$ cat config.mk
export PLATFORM = ihp-sg13g2
export DESIGN_NAME = spike_serial_arbiter
export DESIGN_NICKNAME = d
export VERILOG_FILES = /design/src/rtl/spike_ctrl_pkg.sv /design/src/rtl/rr_arbiter2.sv /design/src/rtl/spike_serial_arbiter.sv
export SDC_FILE = /design/constraint.sdc
export NUM_CORES = 1
export LEC_CHECK = 0
export BUFFER_PORTS_ARGS = -buffer_cell sg13g2_buf_4
export CORE_AREA = 20 20 83 86
export DETAILED_ROUTE_END_ITERATION = 12
export DIE_AREA = 0 0 103 106
export GPL_ROUTABILITY_DRIVEN = 0
export RECOVER_POWER = 100
export SLEW_MARGIN = 20
export SYNTH_ARGS = -nofsm -noshare
export SYNTH_HDL_FRONTEND = slang
export SYNTH_SLANG_ARGS = --single-unit
export TNS_END_PERCENT = 1
$ cat constraint.sdc
create_clock -name clk -period 0.8 [get_ports clk]
set_input_delay 0.08 -clock clk [delete_from_list [all_inputs] [get_ports clk]]
set_output_delay 0.08 -clock clk [all_outputs]
set_load 0.01 [all_outputs]
$ cat src/rtl/spike_ctrl_pkg.sv
// Shared definitions for the spike serialiser control path: FSM encoding and requester count.
package spike_ctrl_pkg;

    typedef enum logic {
        ST_IDLE  = 1'b0,
        ST_SHIFT = 1'b1
    } state_t;

    localparam int NUM_REQ = 2;

endpackage

$ cat src/rtl/rr_arbiter2.sv
// Two-way round-robin arbiter: combinational grant, registered pointer of the last winner.
module rr_arbiter2
    import spike_ctrl_pkg::*;
(
    input  logic               clk,
    input  logic               rst_n,
    input  logic [NUM_REQ-1:0] req,
    input  logic               en,
    output logic [NUM_REQ-1:0] gnt
);

    // last = index of the most recent winner; reset to 1 so requester 0 wins the first tie
    logic last;

    always_comb begin
        gnt = '0;
        if (en) begin
            if (req == 2'b11) begin
                gnt = last ? 2'b01 : 2'b10;
            end else begin
                gnt = req;
            end
        end
    end

    always_ff @(posedge clk or negedge rst_n) begin
        if (!rst_n) begin
            last <= 1'b1;
        end else if (gnt[0]) begin
            last <= 1'b0;
        end else if (gnt[1]) begin
            last <= 1'b1;
        end
    end

endmodule

$ cat src/rtl/spike_serial_arbiter.sv
// Arbitrates two word requesters onto an external shift register and streams each word LSB first.
module spike_serial_arbiter
    import spike_ctrl_pkg::*;
#(
    parameter int WIDTH = 8,
    parameter int CNT_W = $clog2(WIDTH + 1)
) (
    input  logic               clk,
    input  logic               rst_n,
    input  logic [NUM_REQ-1:0] req,
    input  logic [WIDTH-1:0]   req_data0,
    input  logic [WIDTH-1:0]   req_data1,
    output logic [NUM_REQ-1:0] gnt,
    input  logic               clear,
    output logic               sr_init,
    output logic               sr_load,
    output logic               sr_shift,
    output logic [WIDTH-1:0]   sr_data,
    input  logic               sr_bit,
    output logic               bit_out,
    output logic               bit_valid,
    input  logic               bit_ready,
    output logic               busy,
    output logic               done
);

    state_t             state;
    logic [CNT_W-1:0]   count;
    logic               arb_en;
    logic [NUM_REQ-1:0] arb_gnt;
    logic               last_bit;

    // Outputs are gated by rst_n so nothing leaks out while reset is held
    assign arb_en   = rst_n && !clear && (state == ST_IDLE);
    assign last_bit = (count == CNT_W'(1));

    rr_arbiter2 u_arb (
        .clk   (clk),
        .rst_n (rst_n),
        .req   (req),
        .en    (arb_en),
        .gnt   (arb_gnt)
    );

    always_comb begin
        gnt       = arb_gnt;
        sr_load   = |arb_gnt;
        sr_data   = '0;
        sr_init   = 1'b0;
        sr_shift  = 1'b0;
        bit_out   = 1'b0;
        bit_valid = 1'b0;
        done      = 1'b0;
        busy      = rst_n && (state == ST_SHIFT);
        if (arb_gnt[1]) begin
            sr_data = req_data1;
        end else if (arb_gnt[0]) begin
            sr_data = req_data0;
        end
        if (rst_n) begin
            if (clear) begin
                sr_init = 1'b1;
            end else if (state == ST_SHIFT) begin
                bit_valid = 1'b1;
                bit_out   = sr_bit;
                sr_shift  = bit_ready;
                done      = bit_ready && last_bit;
            end
        end
    end

    always_ff @(posedge clk or negedge rst_n) begin
        if (!rst_n) begin
            state <= ST_IDLE;
            count <= '0;
        end else if (clear) begin
            state <= ST_IDLE;
            count <= '0;
        end else begin
            case (state)
                ST_IDLE: begin
                    if (|arb_gnt) begin
                        state <= ST_SHIFT;
                        count <= CNT_W'(WIDTH);
                    end
                end
                ST_SHIFT: begin
                    if (bit_ready) begin
                        count <= count - CNT_W'(1);
                        if (last_bit) begin
                            state <= ST_IDLE;
                        end
                    end
                end
                default: begin
                    state <= ST_IDLE;
                    count <= '0;
                end
            endcase
        end
    end

endmodule

==> results of run 1 <==
==> logic make-up after synthesis <==
family                 after synthesis
AO/OA/AOI/OAI                       17
flip-flops                           6
buffers and inverters               16
XOR/XNOR                             1
AND/OR/NAND/NOR                     34
==> per-layer routing <==
layer | vias to the layer above | wire (um) | GRT usage
Metal5 | - | 0 | 0
Metal2 | 256 | 1360 | 0.0920
Metal1 | 358 | - | -
Metal4 | 0 | 15 | 0
Metal3 | 2 | 1610 | 0.0787
==> state kept, by name (all words and copies together), names as in the netlist <==
| register | flops |
|---|---|
| state | 1 |
| u_arb.last | 1 |
| count | 4 |
==> cell type report <==
class,instances,area [um^2],area share
inverter,15,83.5,0.0516
multi-input combinational,52,510,0.315
timing repair buffer,55,695,0.429
sequential,6,296,0.183
clock buffer,4,34.5,0.0213
==> through the flow <==
step	worst slack, ns	cell area [um^2]	instances	utilization	hold WS (ns)
final	-0.222	1620	132	0.429	0.206
after global placement	-0.0370	1570	128	0.416	0.316
after detailed placement	-0.0695	1570	128	0.416	0.321
after global routing	-0.321	1620	132	0.429	0.208
after floorplan	0.00463	876	74	-	0.133
after CTS	-0.233	1620	132	0.430	0.198
==> worst max-delay path: cells and delay by family, from the launching register on <==
| family | cells | cell delay (ns) |
|---|---|---|
| AO/OA/AOI/OAI | 2 | 0.17 |
| buffers and inverters | 3 | 0.26 |
| flip-flops | 1 | 0.18 |
| AND/OR/NAND/NOR | 1 | 0.18 |
==> path summary, 6_finish.rpt <==
kind                                           to
setup / recovery                       sr_data[0]
hold / removal               count[2]$_DFFE_PN0P_
setup reg to reg           u_arb.last$_DFFE_PN1P_
hold reg to reg              count[1]$_DFFE_PN0P_
max in group asynchronous         state$_DFF_PN0_
min in group asynchronous    count[2]$_DFFE_PN0P_
==> cell usage after synthesis <==
library cell     count  area, um^2
sg13g2_a21oi_1       2        18.1
sg13g2_a221oi_1      1        14.5
sg13g2_and2_1        5        45.4
sg13g2_buf_1         1        7.26
sg13g2_dfrbpq_1      6         294
sg13g2_inv_1        15        81.6
sg13g2_nand2_1       9        65.3
sg13g2_nand2b_1      2        18.1
sg13g2_nand2b_2      1        14.5
sg13g2_nand3_1       2        18.1
sg13g2_nor2_1        5        36.3
sg13g2_nor2b_1       2        18.1
sg13g2_nor3_1        1        9.07
sg13g2_nor4_1        1        10.9
sg13g2_nor4_2        1        21.8
sg13g2_o21ai_1      14         127
sg13g2_or2_1         2        18.1
sg13g2_or3_1         1        12.7
sg13g2_or3_2         2        29.0
sg13g2_xnor2_1       1        14.5
==> report_power, final <==
| group | total [mW] | switching, mW | internal [mW] |
|---|---|---|---|
| sequential | 0.475 | 0.0215 | 0.454 |
| combinational | 0.264 | 0.109 | 0.154 |
| clock | 0.163 | 0.0754 | 0.0877 |
==> repair_timing <==
item,in CTS,in global routing
resized for setup,5,2
setup endpoints to repair,16,18
pin swaps,1,4
==> impl.org, run 1 <==
** Run status
- Status :: complete, but fails checks
- The final reports fail on negative setup slack.

** Timing
- Max-slew violation count :: 0
- The worst path in the final design needs a cycle of 1.02 ns, including I/O delays and setup.
- Timing would allow up to 978 MHz.
- Pins over their fanout limit :: 0
- For the final database, setup skew stands at 0.00431 ns.
- The final-report hold violation count is 0.
- Worst relative slew slack :: 0.920
- In the finished design, the share of the clock period the worst path needs comes to 1.28.
- At the pin with the least slew margin, the transition time is 0.200 ns.
- Setup slack of the critical path after layout :: -0.222 ns
- Final sum of negative setup slack :: -2.04 ns
- Unrepaired setup endpoints after global routing :: true
- Setup violations remaining at the end of the flow were counted as 14.

** Global route
- Overflow left after global routing :: 0
- The number of antenna violations at the first check in global routing came to 0.
- Entering global routing, the biggest net connects 9 pins.
- The via count of the first global-routing pass came to 714.
- Global-route wire length before repair :: 4820 um
- Across every metal layer, demand over resource in global routing totals 0.0423.

** Final layout
- Leaving out fill and tap cells, the most frequent cells in the layout are sg13g2_buf_4, sg13g2_inv_1, sg13g2_o21ai_1.
- Counting the fill cells in the layout gives 249.
- Most common cell after layout, fill and taps aside :: sg13g2_buf_4
- Final nets :: 156
- Ant. Diodes :: 0
- Of the cells placed in the final design, the portion with a size suffix greater than 1 is 0.417.
- Area growth from synthesis to layout :: 85.1%

** Run
- Across the run, the number of max-cap violations was 0.

** Critical path
- Startpoint of the worst register-to-register path :: u_arb.last$_DFFE_PN1P_
- The worst setup path is of the flip-flop to primary output kind.
- Cell type of the slowest stage on the worst timing path :: sg13g2_dfrbpq_1
- For the worst setup path, the data required time is 0.72 ns.
- Startpoint type of the worst setup path :: flip-flop
- Worst setup slack for register-to-register paths :: 0.01 ns
- Delay of the slowest cell on the worst path :: 0.18 ns
- The critical path goes through inv_1 -> o21ai_1 -> or3_2 -> buf_4 -> o21ai_1 -> buf_4.
- Startpoint of the most critical setup path :: u_arb.last$_DFFE_PN1P_
- In this run the worst path has a maximum fanout of 6.
- The worst setup path is captured at a primary output.
- Crit path arrival time :: 0.94 ns
- Measured in cells, the most critical reg-to-reg path has a length of 6.

** Floorplanning
- Tap cells :: 0
- Initial Util :: 0.232
- 40 I/O pins were placed.
- Die outline height :: 106 um
- Measured along the x axis, the die boundary spans 103 um.
- The region available for standard cell placement spans 3770 um^2.
- The floorplan has 16 rows.
- DIE AREA :: 10900 um^2

** Min path
- Startpoint of the most critical hold path :: clear
- Counting instances, the worst hold path has a depth of 3.
- Hold Crit Class :: input port to flip-flop

** Synth
- After synthesis, the largest family of logic cells by area is simple AND/OR/NAND/NOR gates.
- Synthesis produced a netlist with a net count of 97.
- Multiplexer share of the synthesized area :: 0
- Of the synthesized area, sequential elements account for 0.336.
- Simple-Gate Fraction of Synth Area :: 0.363
- Of the total synthesized cell area, the portion taken by XOR and XNOR cells is 0.0166.
- The synthesized netlist contains 20 unique library cells.
- Post-synthesis register bit count :: 6
- Share of the synthesized area in compound gates (AO/OA/AOI/OAI) :: 0.183
- Synthesis Warnings :: 1
- Post-synthesis average cell area :: 11.8 um^2
- Area of the mapped netlist :: 875 um^2
- Synthesis produced a netlist whose cell count is 74.

** Clock tree
- Clock Tree Buf Depth :: 2
- Hold Buf Count CTS :: 0
- Clock latency on the worst-skew pair, taken at its later pin, is 0.15 ns.
- TritonCTS created 3 clock buffers.
- H-tree levels :: 1
- CTS saw 6 sinks.
- After clock tree synthesis, the clock-pin slew on the worst setup and hold paths is 0.04 ns.
- The tree is rooted in a sg13g2_buf_2.
- TritonCTS built the clock tree.
- Setup Buffers After CTS :: 0

** Route
- In the routed design, unresolved DRC markers number 0.
- Total vias in the final route :: 616
- After detailed routing, the average wire length per cell comes to 22.6 um.
- WL final :: 2980 um
- Router iterations before antenna repair :: 2
- The detailed router finished its first iteration with 30 violations.
- Routed Antenna Nets :: 0
- Ratio of routed vias to standard cells :: 4.67

** Power and ir drop
- Peak supply drop :: 0.00263 V
- Leakage power figure :: 146 nW
- P per Cell Area :: 558 nW/um^2
- Power comes to 902 uW.

** Placement
- Count of buffers from port buffering :: 39
- The wire-length estimate of the detail-placed layout is 2580 um.
Power figures use the tool's default switching activity.
==> run 2: changes to the inputs <==
--- a/config.mk
+++ b/config.mk
@@ -7,6 +7,7 @@
 export LEC_CHECK = 0
 export BUFFER_PORTS_ARGS = -buffer_cell sg13g2_buf_4
 export CORE_AREA = 20 20 83 86
+export CTS_CLUSTER_SIZE = 8
 export DETAILED_ROUTE_END_ITERATION = 12
 export DIE_AREA = 0 0 103 106
 export GPL_ROUTABILITY_DRIVEN = 0
==> constraint.sdc (replaced) <==
create_clock -name clk -period 0.8 [get_ports clk]
set_input_delay 0.16 -clock clk [delete_from_list [all_inputs] [get_ports clk]]
set_output_delay 0.16 -clock clk [all_outputs]
set_load 0.01 [all_outputs]
==> run 2 against run 1 <==
  * The flow still finishes with violations (negative setup slack)
  * Setup slack got worse by 0.087 ns
  * Clock power fell by 12%
  * Count of clock-buffer cells in the layout decreased by 1
  * Largest cell class unchanged
  * Highest routed layer unchanged
==> impl.org, run 2 (synthesis results as in run 1) <==
** Timing
- The sum of negative setup slack is -3.36 ns (-1.32 ns).
- The final-report hold violation count came to 0 (unchanged).
- Setup Viol. Count Final :: 22 (+8)
- The fmax was 901 MHz (-7.9%).
- Unrepaired setup endpoints after global routing :: true
- Setup slack of the critical path after layout :: -0.310 ns (-0.0875 ns)
- Final period utilization :: 1.39 (+0.109)
- The max-fanout violation count is 0 (unchanged).
- The relative max-transition margin was 0.917 (-0.00301).
- Max-slew violation count :: 0 (unchanged)
- The shortest period the worst path allows was 1.11 ns (+0.0875 ns).
- Worst-case clock skew :: 0.00157 ns (-0.00274 ns)
- Actual transition at the worst max-transition pin :: 0.208 ns (+0.00756 ns)

** Run
- Max cap viols :: 0 (unchanged)

** Floorplanning
- The number of ports placed on the die boundary is 40 (unchanged).
- Die outline height :: 106 um (unchanged)
- The core area came to 3770 um^2 (unchanged).
- The die extent in x came to 103 um (unchanged).
- The number of tapcells is 0 (unchanged).
- Initial Util :: 0.232 (unchanged)
- DIE AREA :: 10900 um^2 (unchanged)
- Placement Rows :: 16 (unchanged)

** Global route
- Antenna violations before repair :: 0 (unchanged)
- The largest net degree at the start of global routing was 9 (unchanged).
- Gr usage total :: 0.0419 (-0.000385)
- Vias in the first global route :: 739 (+3.5%)
- Overflow left after global routing :: 0 (unchanged)
- The global-route wire length before repair was 4850 um (+0.58%).

** Final layout
- The fill cell total of the finished layout is 248 (-0.40%).
- The final-stage net count is 166 (+6.4%).
- Ant. Diodes :: 0 (unchanged)
- The total area of multi-input combinational cells came to 517 um^2 (+1.4%).
- Most common cell after layout, fill and taps aside :: sg13g2_buf_4
- Registers with the most flip-flops :: count: 4 flops, state: 1 flops, u_arb.last: 1 flops
- Post-layout instance area :: 1740 um^2 (+7.6%)
- The area growth from synthesis to layout is 99.2%.
- Final design utilization :: 0.462 (+0.0327)
- The combined flip-flop and latch cell area came to 299 um^2 (+1.2%).
- Register with the highest flop count :: count
- Leaving out fill and tap cells, the most frequent cells in the layout are sg13g2_buf_4, sg13g2_buf_1, sg13g2_o21ai_1.
- Fraction of final layout cells with drive strength greater than 1 :: 0.447 (+0.0301)
- The number of flip-flops in the largest register is 4 (unchanged).

** Critical path
- The worst setup path is of the flip-flop to primary output kind.
- The data arrival time of the worst path is 0.95 ns (about the same).
- The maximum single-stage delay on the critical path is 0.19 ns (about the same).
- The critical path goes through inv_1 -> o21ai_1 -> or3_2 -> buf_4 -> o21ai_1 -> buf_4.
- Buffers & Inverters on Critical Path :: 3 (unchanged)
- The worst setup path is launched from a flip-flop.
- Req. time, crit path :: 0.64 ns (-0.08 ns)
- The maximum fanout encountered on the critical timing path was 5 (-1).
- Delay-heaviest family, CP :: buffers and inverters
- Type of element capturing the critical path :: primary output
- The slowest stage of the critical path is the sg13g2_dfrbpq_2 cell.
- The register-to-register setup slack came to -0.03 ns (-0.04 ns).

** Clock tree
- The tree is rooted in a sg13g2_buf_2.
- Clock latency on the worst-skew pair :: 0.15 ns (about the same)
- Clock Tree Buf Depth :: 2 (unchanged)
- The H-tree depth was 1 (unchanged).
- Hold Buf Count CTS :: 0 (unchanged)
- Number of sinks on the clock net :: 6 (unchanged)
- The count of buffers added by post-CTS timing repair for setup is 0 (unchanged).
- The clock buffer count from CTS is 3 (unchanged).
- TritonCTS built the clock tree.
- The clock edge transition at the registers on the reported setup and hold paths came to 0.04 ns (about the same).

** Route
- Ratio of routed vias to standard cells :: 4.81 (+3.0%)
- Total vias in the final route :: 678 (+10%)
- The total wire length after detailed routing was 3050 um (+2.4%).
- Routed Antenna Nets :: 0 (unchanged)
- Router iterations before antenna repair :: 3 (+1)
- The detailed-route wire length per cell came to 21.6 um (-4.2%).
- The total DRC errors in the routed layout came to 0 (unchanged).
- The first-iteration detailed-routing DRC count is 34 (+13%).

** Run status
- The run finished, with violations left.
- Violated checks :: negative setup slack

** Power and ir drop
- Leakage power figure :: 140 nW (-4.2%)
- Peak supply drop :: 0.00234 V (-11%)
- The ratio of total power to cell area is 531 nW/um^2 (-4.7%).
- Final total power :: 925 uW (+2.6%)

** Placement
- HPWL reported at the end of detailed placement :: 2640 um (+2.5%)
- The number of buffers inserted by port buffering is 39 (unchanged).
- The post-placement cell area was 1640 um^2 (+4.6%).

** Min path
- Hold Crit Class :: input port to flip-flop
-- run 2: layout make-up --
class,instances,area share
Timing Repair Buffer,65,0.465
Multi-Input combinational cell,52,0.297
Sequential cell,6,0.172
Inverter,15,0.0510
Clock buffer,3,0.0156
-- run 2: what timing repair did --
item                                    4_1_cts  5_1_grt
endpoints found under the setup margin       22       22
pin swaps                                     4        1
gates resized for setup                      11        5
endpoints found under the hold margin         0        0
-- run 2: metrics by stage --
stage	hold WS [ns]	cells	setup WS, ns
2_1_floorplan	0.213	74	-0.151
3_3_place_gp	0.371	138	-0.186
3_5_place_dp	0.381	138	-0.219
4_1_cts	0.296	141	-0.315
5_1_grt	0.314	141	-0.378
6_report	0.301	141	-0.310
-- run 2: path summary, 6_finish.rpt --
kind                                   endpoint  cells after the start              startpoint
setup / recovery                     sr_data[2]                      6  u_arb.last$_DFFE_PN1P_
hold / removal             count[2]$_DFFE_PN0P_                      3                   clear
setup reg to reg           count[3]$_DFFE_PN0P_                      5    count[0]$_DFFE_PN0P_
hold reg to reg            count[0]$_DFFE_PN0P_                      3    count[0]$_DFFE_PN0P_
max in group asynchronous  count[3]$_DFFE_PN0P_                      2                   rst_n
min in group asynchronous       state$_DFF_PN0_                      2                   rst_n
-- run 2: routing by layer --
| layer | GRT usage | vias to the layer above | routed length [um] |
|---|---|---|---|
| Metal4 | 0 | 0 | 38 |
| Metal1 | - | 377 | - |
| Metal2 | 0.0924 | 295 | 1390 |
| Metal3 | 0.0770 | 6 | 1620 |
| Metal5 | 0 | - | 0 |
-- run 2: report_power, final --
part	switching, mW	internal, mW
registers	0.0174	0.458
clock network	0.0705	0.0737
logic	0.124	0.181
total	0.212	0.713
-- run 2: tightest hold or removal path: cells and delay by family --
family / cells / cell delay (ns)
buffers and inverters: 2 / 0.21
AND/OR/NAND/NOR: 1 / 0.05
==> run 3: changes to the inputs <==
--- a/config.mk
+++ b/config.mk
@@ -11,7 +11,6 @@
 export DETAILED_ROUTE_END_ITERATION = 12
 export DIE_AREA = 0 0 103 106
 export GPL_ROUTABILITY_DRIVEN = 0
-export RECOVER_POWER = 100
 export SLEW_MARGIN = 20
 export SYNTH_ARGS = -nofsm -noshare
 export SYNTH_HDL_FRONTEND = slang
==> run 3 against run 2 <==
  * Via count grew 0.15%
  * Count of clock-buffer cells in the layout unchanged
  * Largest power group unchanged
  * Sequential power about the same
  * The flow still finishes with violations (negative setup slack)
  * Highest routed layer unchanged
  * Worst hold slack about the same
  * Final cell count did not move
==> impl.org, run 3 (synthesis results as in run 1) <==
** Floorplanning
- The die extent in x is 103 um (unchanged).
- Placeable core region :: 3770 um^2 (unchanged)
- Initial Util :: 0.232 (unchanged)
- Placement Rows :: 16 (unchanged)
- Number of top-level pins :: 40 (unchanged)
- The number of tapcells came to 0 (unchanged).
- The floorplan die area is 10900 um^2 (unchanged).
- Die outline height :: 106 um (unchanged)

** Power and ir drop
- The ratio of total power to cell area came to 531 nW/um^2 (about the same).
- The peak supply drop was 0.00234 V (about the same).
- The proportion of power drawn by flip-flops and latches came to 0.514 (about the same).
- Switch Pwr :: 212 uW (about the same)
- The proportion of power drawn by the clock network is 0.156 (about the same).
- The cell-internal power was 714 uW (about the same).
- The static leakage power is 140 nW (about the same).
- Switching part of the total :: 0.229 (-0.000291)
- The part of the power in combinational logic came to 0.330 (about the same).

** Timing
- Final period utilization :: 1.39 (about the same)
- Unrepaired setup endpoints after global routing :: true
- Highest Clock Rate :: 901 MHz (about the same)
- The worst clock skew on the final layout was 0.00157 ns (+0.00000462 ns).
- The setup slack of the critical path after layout is -0.310 ns (-0.0000620 ns).
- Actual transition at the worst max-transition pin :: 0.130 ns (-0.0780 ns)
- Worst hold slack :: 0.301 ns (-0.000135 ns)
- Worst relative slew slack :: 0.948 (+0.0311)
- The number of max-slew violations in the final report was 0 (unchanged).
- The sum of negative setup slack is -3.32 ns (+0.0406 ns).
- The final-report hold violation count was 0 (unchanged).
- The max-fanout violation count is 0 (unchanged).
- The final count of negative-setup-slack endpoints is 20 (-9.1%).
- The shortest period the worst path allows is 1.11 ns (+0.0000620 ns).

** Global route
- The total routing usage reported by global routing came to 0.0419 (unchanged).
- The global-route wire length before repair is 4850 um (unchanged).
- The largest net degree at the start of global routing was 9 (unchanged).
- Antenna violations before repair :: 0 (unchanged)
- The via count of the first global-routing pass was 739 (unchanged).
- The final global-route overflow total came to 0 (unchanged).

** Critical path
- Classification of the worst setup path :: flip-flop to primary output
- The data required time at the worst endpoint was 0.64 ns (about the same).
- STA classifies the critical path startpoint as a flip-flop.
- The worst setup path is captured at a primary output.
- Cell count of the worst reg-to-reg path :: 5 (unchanged)
- The maximum single-stage delay on the critical path came to 0.19 ns (about the same).
- In this run the critical register-to-register path is launched from count[0]$_DFFE_PN0P_.
- CP max FO :: 5 (unchanged)
- Terminus of the critical flop-to-flop path :: count[3]$_DFFE_PN0P_
- Crit path arrival time :: 0.95 ns (about the same)
- Walking the worst path, the cells encountered are inv_1 -> o21ai_1 -> or3_2 -> buf_4 -> o21ai_1 -> buf_4.
- Cell type of the slowest stage on the worst timing path :: sg13g2_dfrbpq_2
- Worst setup slack for register-to-register paths :: -0.03 ns (about the same)

** Clock tree
- Inserted Clock Buffers :: 3 (unchanged)
- The clock edge transition at the registers on the reported setup and hold paths is 0.04 ns (about the same).
- Clock latency on the worst-skew pair :: 0.15 ns (about the same)
- Number of sinks on the clock net :: 6 (unchanged)
- Hold Buf Count CTS :: 0 (unchanged)
- H-tree levels :: 1 (unchanged)
- TritonCTS built the clock tree.
- Clock Tree Buf Depth :: 2 (unchanged)
- CTS root buffer :: sg13g2_buf_2

** Min path
- The worst hold path terminates at count[2]$_DFFE_PN0P_.
- Startpoint of the most critical hold path :: clear
- The tightest min-delay check is of the input port to flip-flop type.
- Number of instances on the worst hold path :: 3 (unchanged)

** Placement
- The post-placement cell area came to 1640 um^2 (unchanged).
- The detailed placer's ending HPWL was 2640 um (unchanged).
- The number of buffers inserted by port buffering came to 39 (unchanged).
- The post-placement worst setup slack is -0.219 ns (unchanged).
- Post-placement cell count :: 138 (unchanged)

** Final layout
- Most common cell after layout, fill and taps aside :: sg13g2_buf_4
- The post-route standard cell area excluding fillers is 1740 um^2 (+0.10%).
- Registers with the most flip-flops :: count: 4 flops, state: 1 flops, u_arb.last: 1 flops
- Count of filler cells inserted in the layout :: 247 (-0.40%)
- Fraction of final layout cells with drive strength greater than 1 :: 0.454 (+0.00709)
- Flip-flop count of the largest register, all copies and words added :: 4 (unchanged)
- Area growth from synthesis to layout :: 99.4%
- The count of placed standard cells in the final layout, fillers left out is 141 (unchanged).
- Register with the highest flop count :: count
- The number of antenna diodes is 0 (unchanged).
- Most used cells in the layout excluding fill and tap cells :: sg13g2_buf_4, sg13g2_buf_1, sg13g2_o21ai_1
- The final-stage net count came to 166 (unchanged).
- Area taken by multi-input logic gates :: 517 um^2 (unchanged)
- The combined flip-flop and latch cell area was 299 um^2 (unchanged).

** Route
- Router iterations before antenna repair :: 3 (unchanged)
- The vias per cell was 4.82 (+0.15%).
- Total vias in the final route :: 679 (+0.15%)
- DRC violations left :: 0 (unchanged)
- The total wire length after detailed routing was 3050 um (+0.13%).
- The detailed-route wire length per cell was 21.6 um (+0.13%).
- The number of nets with antenna violations after detailed routing was 0 (unchanged).
- The first-iteration detailed-routing DRC count was 35 (+2.9%).

** Run status
- The checks that failed: negative setup slack.
- Status :: complete, but fails checks

** Run
- Max cap viols :: 0 (unchanged)
## run 3: power by group through the flow
stage | sequential (mW) | combinational [mW] | clock (mW)
2_1_floorplan | 0.472 | 0.100 | 0
3_3_place_gp | 0.470 | 0.276 | 0
3_5_place_dp | 0.472 | 0.282 | 0
4_1_cts | 0.474 | 0.298 | 0.152
5_1_grt | 0.479 | 0.332 | 0.164
6_report | 0.476 | 0.306 | 0.144
## run 3: how the worst max path moves through the flow
stage	from	endpoint	slack (ns)
after floorplan	clear	sr_data[0]	-0.15
after global placement	clear	sr_data[3]	-0.19
after detailed placement	clear	sr_data[2]	-0.22
after CTS	u_arb.last$_DFFE_PN1P_	sr_data[2]	-0.31
after global routing	u_arb.last$_DFFE_PN1P_	sr_data[2]	-0.38
final	u_arb.last$_DFFE_PN1P_	sr_data[2]	-0.31
## run 3: critical path: cells and delay by family, from the launching register on
kind / cells / cell delay (ns)
AND/OR/NAND/NOR: 1 / 0.18
AO/OA/AOI/OAI: 2 / 0.17
buffers and inverters: 3 / 0.27
flip-flops: 1 / 0.19
## run 3: area by class of cell
| class | count | area share |
|---|---|---|
| Clock buffer | 3 | 0.0156 |
| Timing Repair Buffer | 65 | 0.465 |
| Multi-Input combinational cell | 52 | 0.297 |
| Inverter | 15 | 0.0510 |
| Sequential cell | 6 | 0.172 |
## run 3: routing by layer
| layer | global-route usage | vias up | wire, um |
|---|---|---|---|
| Metal5 | 0 | - | 0 |
| Metal4 | 0 | 0 | 37 |
| Metal3 | 0.0770 | 6 | 1620 |
| Metal2 | 0.0924 | 296 | 1390 |
| Metal1 | - | 377 | - |
## run 3: what timing repair did
action | in CTS | in global routing
pin swaps | 4 | 1
endpoints found under the setup margin | 22 | 22
gates resized for setup | 11 | 5
endpoints found under the hold margin | 0 | 0
cloned | 0 | 0
setup buffers | 0 | 0
## run 3: metrics by stage
stage / total power, mW / util
2_1_floorplan: 0.573 / -
3_3_place_gp: 0.746 / 0.435
3_5_place_dp: 0.754 / 0.435
4_1_cts: 0.924 / 0.456
5_1_grt: 0.975 / 0.462
6_report: 0.926 / 0.462
